### config.mk
export PLATFORM = asap7
export DESIGN_NAME = aes_key_expand_seq_flat
export DESIGN_NICKNAME = d
export VERILOG_FILES = /design/src/rtl/aes_key_expand_seq_if.sv /design/src/rtl/aes_key_expand_seq.sv /design/src/flat_wrapper.sv
export SDC_FILE = /design/constraint.sdc
export NUM_CORES = 2
export LEC_CHECK = 0
export BUFFER_PORTS_ARGS = -buffer_cell BUFx2_ASAP7_75t_R
export CORE_UTILIZATION = 65
export CORNER = WC
export CTS_BUF_LIST = BUFx8_ASAP7_75t_R
export DETAILED_ROUTE_END_ITERATION = 16
export PLACE_DENSITY = 0.85
export SLEW_MARGIN = 15
export SYNTH_ARGS = -nofsm -noshare
export SYNTH_HDL_FRONTEND = slang
export SYNTH_SLANG_ARGS = --single-unit
### constraint.sdc
# times in ps, capacitances in fF
create_clock -name clk -period 1420 [get_ports clk]
set_input_delay 213 -clock clk [delete_from_list [all_inputs] [get_ports clk]]
set_output_delay 213 -clock clk [all_outputs]
set_load 1 [all_outputs]
### src/rtl/aes_key_expand_seq_if.sv
// Request/status/read-port bundle between the AES-128 key scheduler and its consumer.
// Bit numbering follows FIPS-197: bit 0 is the MSB of byte 0, so w0 = [0:31].
interface aes_key_expand_seq_if;
  logic         start;
  logic [0:127] key_in;
  logic         busy;
  logic         done;
  logic         keys_valid;
  logic [3:0]   rk_addr;
  logic [0:127] rk_data;

  modport master (
    output start, key_in, rk_addr,
    input  busy, done, keys_valid, rk_data
  );

  modport slave (
    input  start, key_in, rk_addr,
    output busy, done, keys_valid, rk_data
  );
endinterface

### src/rtl/aes_key_expand_seq.sv
// Iterative AES-128 key schedule: one round key per clock into an 11-entry store,
// read back through a registered address/data port.
module aes_key_expand_seq #(
  parameter int NUM_ROUNDS = 10
) (
  input logic                 clk,
  input logic                 reset,
  aes_key_expand_seq_if.slave kx
);

  localparam int NK = NUM_ROUNDS + 1;
  localparam logic [3:0] LAST_IDX = 4'(NUM_ROUNDS);

  typedef enum logic [0:0] {IDLE = 1'b0, EXPAND = 1'b1} state_e;

  // Forward S-box, byte b lives at bits [8*b +: 8] counting from the left.
  localparam logic [0:2047] SBOX = {
    128'h637c777bf26b6fc53001672bfed7ab76, 128'hca82c97dfa5947f0add4a2af9ca472c0,
    128'hb7fd9326363ff7cc34a5e5f171d83115, 128'h04c723c31896059a071280e2eb27b275,
    128'h09832c1a1b6e5aa0523bd6b329e32f84, 128'h53d100ed20fcb15b6acbbe394a4c58cf,
    128'hd0efaafb434d338545f9027f503c9fa8, 128'h51a3408f929d38f5bcb6da2110fff3d2,
    128'hcd0c13ec5f974417c4a77e3d645d1973, 128'h60814fdc222a908846eeb814de5e0bdb,
    128'he0323a0a4906245cc2d3ac629195e479, 128'he7c8376d8dd54ea96c56f4ea657aae08,
    128'hba78252e1ca6b4c6e8dd741f4bbd8b8a, 128'h703eb5664803f60e613557b986c11d9e,
    128'he1f8981169d98e949b1e87e9ce5528df, 128'h8ca1890dbfe6426841992d0fb054bb16
  };

  function automatic logic [7:0] sbox(input logic [7:0] b);
    sbox = SBOX[{b, 3'b000} +: 8];
  endfunction

  function automatic logic [0:31] sub_rot_word(input logic [0:31] w);
    sub_rot_word = {sbox(w[8:15]), sbox(w[16:23]), sbox(w[24:31]), sbox(w[0:7])};
  endfunction

  function automatic logic [7:0] rcon(input logic [3:0] idx);
    case (idx)
      4'd1:    rcon = 8'h01;
      4'd2:    rcon = 8'h02;
      4'd3:    rcon = 8'h04;
      4'd4:    rcon = 8'h08;
      4'd5:    rcon = 8'h10;
      4'd6:    rcon = 8'h20;
      4'd7:    rcon = 8'h40;
      4'd8:    rcon = 8'h80;
      4'd9:    rcon = 8'h1b;
      4'd10:   rcon = 8'h36;
      default: rcon = 8'h00;
    endcase
  endfunction

  state_e       state_q, state_d;
  logic [3:0]   cnt_q, cnt_d;
  logic [0:127] work_q, work_d;
  logic         busy_q, busy_d;
  logic         done_q, done_d;
  logic         valid_q, valid_d;
  logic [0:127] rk_data_q, rk_data_d;
  logic [0:127] rk_q [0:NK-1];

  logic         wr_en_s;
  logic [3:0]   wr_idx_s;
  logic [0:127] wr_data_s;
  logic [0:31]  t_s, n0_s, n1_s, n2_s, n3_s;

  // One FIPS-197 key-expansion round on the working key.
  always_comb begin
    t_s  = sub_rot_word(work_q[96:127]) ^ {rcon(cnt_q), 24'h000000};
    n0_s = work_q[0:31]   ^ t_s;
    n1_s = work_q[32:63]  ^ n0_s;
    n2_s = work_q[64:95]  ^ n1_s;
    n3_s = work_q[96:127] ^ n2_s;
  end

  // Next-state, store write control and status for the IDLE/EXPAND FSM.
  always_comb begin
    state_d   = state_q;
    cnt_d     = cnt_q;
    work_d    = work_q;
    busy_d    = busy_q;
    done_d    = 1'b0;
    valid_d   = valid_q;
    wr_en_s   = 1'b0;
    wr_idx_s  = cnt_q;
    wr_data_s = {n0_s, n1_s, n2_s, n3_s};
    case (state_q)
      IDLE: begin
        if (kx.start) begin
          state_d   = EXPAND;
          cnt_d     = 4'd1;
          work_d    = kx.key_in;
          busy_d    = 1'b1;
          valid_d   = 1'b0;
          wr_en_s   = 1'b1;
          wr_idx_s  = 4'd0;
          wr_data_s = kx.key_in;
        end else begin
          state_d = IDLE;
        end
      end
      EXPAND: begin
        wr_en_s = 1'b1;
        work_d  = {n0_s, n1_s, n2_s, n3_s};
        if (cnt_q == LAST_IDX) begin
          state_d = IDLE;
          cnt_d   = 4'd0;
          busy_d  = 1'b0;
          done_d  = 1'b1;
          valid_d = 1'b1;
        end else begin
          cnt_d = cnt_q + 4'd1;
        end
      end
      default: state_d = IDLE;
    endcase
    if (kx.rk_addr <= LAST_IDX) begin
      rk_data_d = rk_q[kx.rk_addr];
    end else begin
      rk_data_d = 128'h0;
    end
  end

  // Control and read-port registers with synchronous reset.
  always_ff @(posedge clk) begin
    if (reset) begin
      state_q   <= IDLE;
      cnt_q     <= 4'd0;
      work_q    <= 128'h0;
      busy_q    <= 1'b0;
      done_q    <= 1'b0;
      valid_q   <= 1'b0;
      rk_data_q <= 128'h0;
    end else begin
      state_q   <= state_d;
      cnt_q     <= cnt_d;
      work_q    <= work_d;
      busy_q    <= busy_d;
      done_q    <= done_d;
      valid_q   <= valid_d;
      rk_data_q <= rk_data_d;
    end
  end

  // Round-key store; contents are qualified by keys_valid, so no reset.
  always_ff @(posedge clk) begin
    if (wr_en_s && !reset) begin
      rk_q[wr_idx_s] <= wr_data_s;
    end
  end

  assign kx.busy       = busy_q;
  assign kx.done       = done_q;
  assign kx.keys_valid = valid_q;
  assign kx.rk_data    = rk_data_q;

endmodule

### src/flat_wrapper.sv
// flat-port wrapper written by rule: the top's interface ports become plain ports
module aes_key_expand_seq_flat 
#(
  parameter int NUM_ROUNDS = 10
)
  (clk, reset, kx_start, kx_key_in, kx_rk_addr, kx_busy, kx_done, kx_keys_valid, kx_rk_data);
  aes_key_expand_seq_if kx_i ();
  input logic clk;
  input logic reset;
  input wire logic [$bits(kx_i.start)-1:0] kx_start;
  input wire logic [$bits(kx_i.key_in)-1:0] kx_key_in;
  input wire logic [$bits(kx_i.rk_addr)-1:0] kx_rk_addr;
  output wire logic [$bits(kx_i.busy)-1:0] kx_busy;
  output wire logic [$bits(kx_i.done)-1:0] kx_done;
  output wire logic [$bits(kx_i.keys_valid)-1:0] kx_keys_valid;
  output wire logic [$bits(kx_i.rk_data)-1:0] kx_rk_data;
  assign kx_i.start = kx_start;
  assign kx_i.key_in = kx_key_in;
  assign kx_i.rk_addr = kx_rk_addr;
  assign kx_busy = kx_i.busy;
  assign kx_done = kx_i.done;
  assign kx_keys_valid = kx_i.keys_valid;
  assign kx_rk_data = kx_i.rk_data;
  aes_key_expand_seq #(.NUM_ROUNDS(NUM_ROUNDS)) u_core (.clk(clk), .reset(reset), .kx(kx_i));
endmodule
# --- Word level (Yosys, flattened, before mapping) ---
# Memories as Yosys holds them, arrays and structs flattened. A register that Yosys moved wholly into a read port is not among the register bits.
# Index checks and enable logic that the tools add are counted.
classes:
  order_cmp: 1
  add_sub_neg: 1
  n_mux: 24
  shift: 4
  n_eq_ne: 3
  n_bitwise: 11
  n_reduce_logical: 5
op_table:
  columns: ["operator", "n"]
  rows:
  - ["$shiftx 2048x12->2049 const A", 4]
  - ["$mux 128", 3]
  - ["$pmux 128 s2", 1]
  - ["$xor 32x32->32", 5]
  - ["$not 11->12", 4]
  - ["$mux 4", 6]
  - ["$mux 1", 9]
  - ["$pmux 1 s2", 4]
  - ["$pmux 4 s2", 1]
  - ["$add 4x1->4 const B", 1]
  - ["$eq 4x4->1 const B", 1]
  - ["$le 4x4->1 const B", 1]
  - ["$ne 2x2->1 const B", 2]
  - ["$reduce_or 2->1", 2]
  - ["$not 1->1", 2]
  - ["$reduce_and 2->1", 1]
  - ["$logic_and 1x1->1", 1]
  - ["$logic_not 1->1", 1]
totals:
  register_bits: 136
  mem_bits_ro: 128
  out_inout_bits: 131
  n_memories: 2
  mem_bits_rw: 1408
  input_bits: 135
mem_list:
  columns: ["memory", "words", "width", "read_ports", "rd_ports_with_merged_regs", "wr", "line_no", "text"]
  rows:
  - ["u_core.rk_q", 11, 128, 1, 1, 1, "aes_key_expand_seq.sv:59", "logic [0:127] rk_q [0:NK-1];"]
  - ["(no name shown)", 16, 8, 1, 1, 0, "aes_key_expand_seq.sv:37", "case (idx)"]

# --- Longest topological paths before layout ---
depth:
  word_depth: 9
  ltp_mapped: 14
  ltp_nobuf: 10

# --- Worst setup path after synthesis ---
# No wires, ideal clock.
synth_timing:
  path_type: "register to register"
  from: "register u_core.work_q[125] in the netlist's numbering"
  to: "memory u_core.rk_q[1][8] in the netlist's numbering"
  t_arrival_ps: 658.0
  setup_slack_ps: 733.2
  path_buffers: 3
  stages_incl_launch_ff: 12
  t_required_ps: 1391.2
  period_less_slack_ps: 686.8
  path_cell_list: "DFFHQNx1 -> BUFx3 -> BUFx2 -> BUFx2 -> AO222x2 -> OR3x1 -> AO32x1 -> OA21x2 -> XOR2x2 -> XNOR2x2 -> NOR2x1 -> OA21x2"
synth_between:
  elab_chain_len: 9
synth_rtl:
  columns: ["item", "line_no", "text"]
  rows:
  - ["start, declared", "aes_key_expand_seq.sv:54", "logic [0:127] work_q, work_d;"]
  - ["start signal, assigned", "aes_key_expand_seq.sv:136", "work_q <= work_d;"]
  - ["$not 11->12 (implied by the code) (*)", "aes_key_expand_seq.sv:29", "sbox = SBOX[{b, 3'b000} +: 8];"]
  - ["$shiftx 2048x12->2049 (*)", "aes_key_expand_seq.sv:29", null]
  - ["$xor 32x32->32 (*)", "aes_key_expand_seq.sv:68", "t_s = sub_rot_word(work_q[96:127]) ^ {rcon(cnt_q), 24'h000000};"]
  - ["$xor 32x32->32 (*)", "aes_key_expand_seq.sv:69", "n0_s = work_q[0:31] ^ t_s;"]
  - ["$xor 32x32->32 (*)", "aes_key_expand_seq.sv:70", "n1_s = work_q[32:63] ^ n0_s;"]
  - ["$xor 32x32->32 (*)", "aes_key_expand_seq.sv:71", "n2_s = work_q[64:95] ^ n1_s;"]
  - ["$xor 32x32->32 (*)", "aes_key_expand_seq.sv:72", "n3_s = work_q[96:127] ^ n2_s;"]
  - ["$mux 128", "aes_key_expand_seq.sv:88", "if (kx.start) begin"]
  - ["$mux 128 (*)", "aes_key_expand_seq.sv:86", "case (state_q)"]
  - ["end, declared", "aes_key_expand_seq.sv:59", null]
# Mark *: on every way between the ends. The rest lies on a longest branch, timed or not.

# --- Final worst setup path ---
layout_timing:
  from: "register u_core.work_q[111] in the netlist's numbering"
  to: "memory u_core.rk_q[1][88] in the netlist's numbering"
layout_between:
  elab_chain_len: 7
layout_rtl:
  columns: ["item", "line_no"]
  rows:
  - ["$not 11->12 (implied by the code) (*)", "aes_key_expand_seq.sv:29"]
  - ["$shiftx 2048x12->2049 (*)", "aes_key_expand_seq.sv:29"]
  - ["$xor 32x32->32 (*)", "aes_key_expand_seq.sv:68"]
  - ["$xor 32x32->32 (*)", "aes_key_expand_seq.sv:69"]
  - ["$xor 32x32->32 (*)", "aes_key_expand_seq.sv:70"]
  - ["$mux 128", "aes_key_expand_seq.sv:88"]
  - ["$mux 128 (*)", "aes_key_expand_seq.sv:86"]
# Marked as above.

==> impl_metrics.csv <==
group,metric,value,unit
synthesis,synthTopCellsByCount,"DFFHQNx1, NAND2x1, AO21x1",
clock_network,cts_sinks,1680,
synthesis,ys_seq_area_share,35.1,%
flow_run,maxCapViolations,0,
sta,worst_pin_slew,322,ps
sta,final_hold_viol_count,0,
die,ios,266,
clock_network,holdBufCountCts,0,
setup_path,path_buf_inv,2,
final_layout,area_growth,0.732,%
placement,dpl_worst_slack,404,ps
die,dieHeight,48.4,um
sta,fin_skew,19.8,ps
sta,fin_setup_tns,0,ps
power,switching_share,37.0,%
sta,setup_viol,0,
synthesis,synthDistinctLibCells,53,
placement,place_hpwl,25600,um
synthesis,synth_most_common_cell,"DFFHQNx1",
detailed_routing,via_per_inst,9.44,
synthesis,yosys_most_used_dff,"DFFHQNx1",
die,fp-row-count,171,
clock_network,ctsHtreeMaxLevel,4,
detailed_routing,wirelength,39700,um
global_route,grt_max_degree,110,
detailed_routing,drtAntennaViolNets,0,
final_layout,nNetsFinal,11100,
setup_path,cp_top_family,"compound AO/OA/AOI/OAI gates",
sta,finalWorstSetupSlack,344,ps
synthesis,synth_seq_cells,1680,
global_route,grt_overflow,0,
run_status,status,"complete, but fails checks",
detailed_routing,vias,109000,
setup_path,crit_path_frequent_cell,"AO221x1",
global_route,grt_pass1_vias,92700,
global_route,grt_use_total,19.4,%
setup_path,cp.required,1562,ps
sta,fin_crit,1076,ps
setup_path,startpoint_type,"register",
clock_network,path_clk_slew,24,ps
synthesis,syn_area,0.00140,sq mm
placement,placement.io_buffers,265,
sta,slew_headroom,-0.614,%
global_route,grt_pass1_wl,56300,um
setup_path,end_kind,"register",
power,ir_drop,1.79,mV
synthesis,avgSynthCellArea,0.122,sq um
clock_network,cts_setup_buffers,0,
final_layout,drive_gt1_share,35.9,%
setup_path,cpMaxStageDelayCell,"DFFHQNx3",
detailed_routing,drtIter0Drc,3810,
setup_path,arrival,1218,ps
synthesis,yosys.area.top_type_share,35.1,%
detailed_routing,wire_per_inst,3.44,um
clock_network,clock_latency,176,ps
placement,gp_congestion,0.663,
clock_network,root_buffer,"BUFx8",
run_status,violations,"slew limit",
synthesis,syn_inst,11500,
die,die-area,0.00234,sq mm
power,seqPwrFrac,35.5,%
clock_network,ctsLongestPathBuffers,3,
detailed_routing,remaining_drc_errors,0,
sta,grt_setup_unrepaired,"false",
synthesis,synth.largest_area_cell,"DFFHQNx1",
setup_path,crit_type,"register to register",
synthesis,synthTopCellsByArea,"DFFHQNx1, NAND2x1, OA21x2",
power,p_sw,2.01,mW
final_layout,diodes,0,
die,coreArea,0.00214,sq mm
clock_network,cts_tree,"built",
power,power_density,3860,mW/mm^2
detailed_routing,firstDrtPassIters,5,
power,power_frac_clock,15.8,%
power,p_leak,16600,nW
power,power.internal,3.40,mW
die,fp.dieW,48.4,um
sta,maxSlewViolCount,6,
setup_path,crit_chain,"INVx2, BUFx2, AND2x2, AO221x1, AO221x1, AND5x1, AOI211x1, NAND2x1, XNOR2x2, AOI21x1, AO21x2",
setup_path,path_max_fanout,55,
die,initial_core_util,65.4,%
power,pwr-share-comb,48.7,%
setup_path,max_stage_delay,201,ps
sta,period_share,75.8,%
clock_network,post_cts_resize_count,0,
sta,fmax,929,MHz
clock_network,cts-buffers-inserted,196,
synthesis,ys_async_sr_fraction,0,%
synthesis,synth_warnings,1,
synthesis,syn-num-nets,11600,
min_path,hp-class,"register to register",
==> per-layer routing <==
layer	GRT usage [%]	wire length [um]	share of wire, %	vias up
M7	0.0142	6	0.015	-
M6	0.0817	56	0.14	6
M5	5.50	1770	4.5	71
M4	10.5	8510	21	1408
M3	37.3	18100	46	12000
M2	42.4	11200	28	57400
M1	-	-	-	38100
==> cells in the final DEF, fill, tap and decap left out, types with 102 or more instances in the layout <==
cell	count
OR3x1	403
NOR2x1	501
BUFx2	325
DFFHQNx1	1654
AND2x2	589
INVx1	922
XNOR2x2	174
OA21x2	1212
OA211x2	900
AO21x1	1234
NAND2x1	1497
BUFx8	245
OR2x2	102
AND3x1	287
==> final cells by class <==
class / count / area (sq um)
Multi-Input combinational cell: 7740 / 778
Timing Repair Buffer: 459 / 39.4
Clock inverter: 106 / 5.63
Tap cell: 428 / 12.5
Clock buffer: 242 / 42.3
Inverter: 873 / 38.8
Sequential cell: 1680 / 491
Fill cell: 10500 / 730
==> power by group through the flow <==
stage / clock network (mW) / logic [mW] / registers, mW
2_1_floorplan: 0 / 2.29 / 1.89
3_3_place_gp: 0 / 2.53 / 1.96
5_1_grt: 0.887 / 2.70 / 1.94
3_5_place_dp: 0 / 2.56 / 1.96
6_report: 0.858 / 2.64 / 1.93
4_1_cts: 0.849 / 2.57 / 1.93
==> cell families (layout without fill, tap and decap cells) <==
group	count (synthesis)	in the layout	share of synthesized area [%]
adders and majority gates	5	5	0.0470
buffers and inverters	2074	1680	9.24
DFF	1680	1680	35.1
AOI/OAI and AO/OA	3962	3962	30.5
xor gates and xnor gates	243	243	2.80
and+or+nand+nor	3530	3530	22.4
==> stage by stage <==
stage	cell area [sq um]	power, mW	hold WS, ps	utilization, %	cells
floorplan	1400	4.18	74.4	-	11500
global placement	1360	4.49	78.6	63.5	11200
detailed placement	1360	4.52	78.6	63.5	11200
CTS	1400	5.35	78.8	65.7	11500
global route	1410	5.53	81.8	65.8	11500
finish	1410	5.43	78.4	65.8	11500
==> worst paths after layout <==
kind	from	endpoint	slack [ps]	depth (start not counted)
worst max register to register	u_core.work_q[111]$_SDFFE_PP0P_	u_core.rk_q[1][88]$_DFFE_PP_	344	11
worst max-delay path	u_core.work_q[111]$_SDFFE_PP0P_	u_core.rk_q[1][88]$_DFFE_PP_	344	11
worst min register to register	u_core.rk_q[0][30]$_DFFE_PP_	u_core.rk_q[0][30]$_DFFE_PP_	78	1
worst min-delay path	u_core.rk_q[0][30]$_DFFE_PP_	u_core.rk_q[0][30]$_DFFE_PP_	78	1
==> registers in the layout, summed over array words and instances, names as in the netlist, named ones only <==
name,cells
u_core.work_q,128
u_core.cnt_q,4
u_core.kx.busy,1
u_core.kx.keys_valid,1
u_core.rk_q,1408
u_core.kx.done,1
u_core.state_q,1
u_core.kx.rk_data,128
Power figures use the tool's default switching activity.
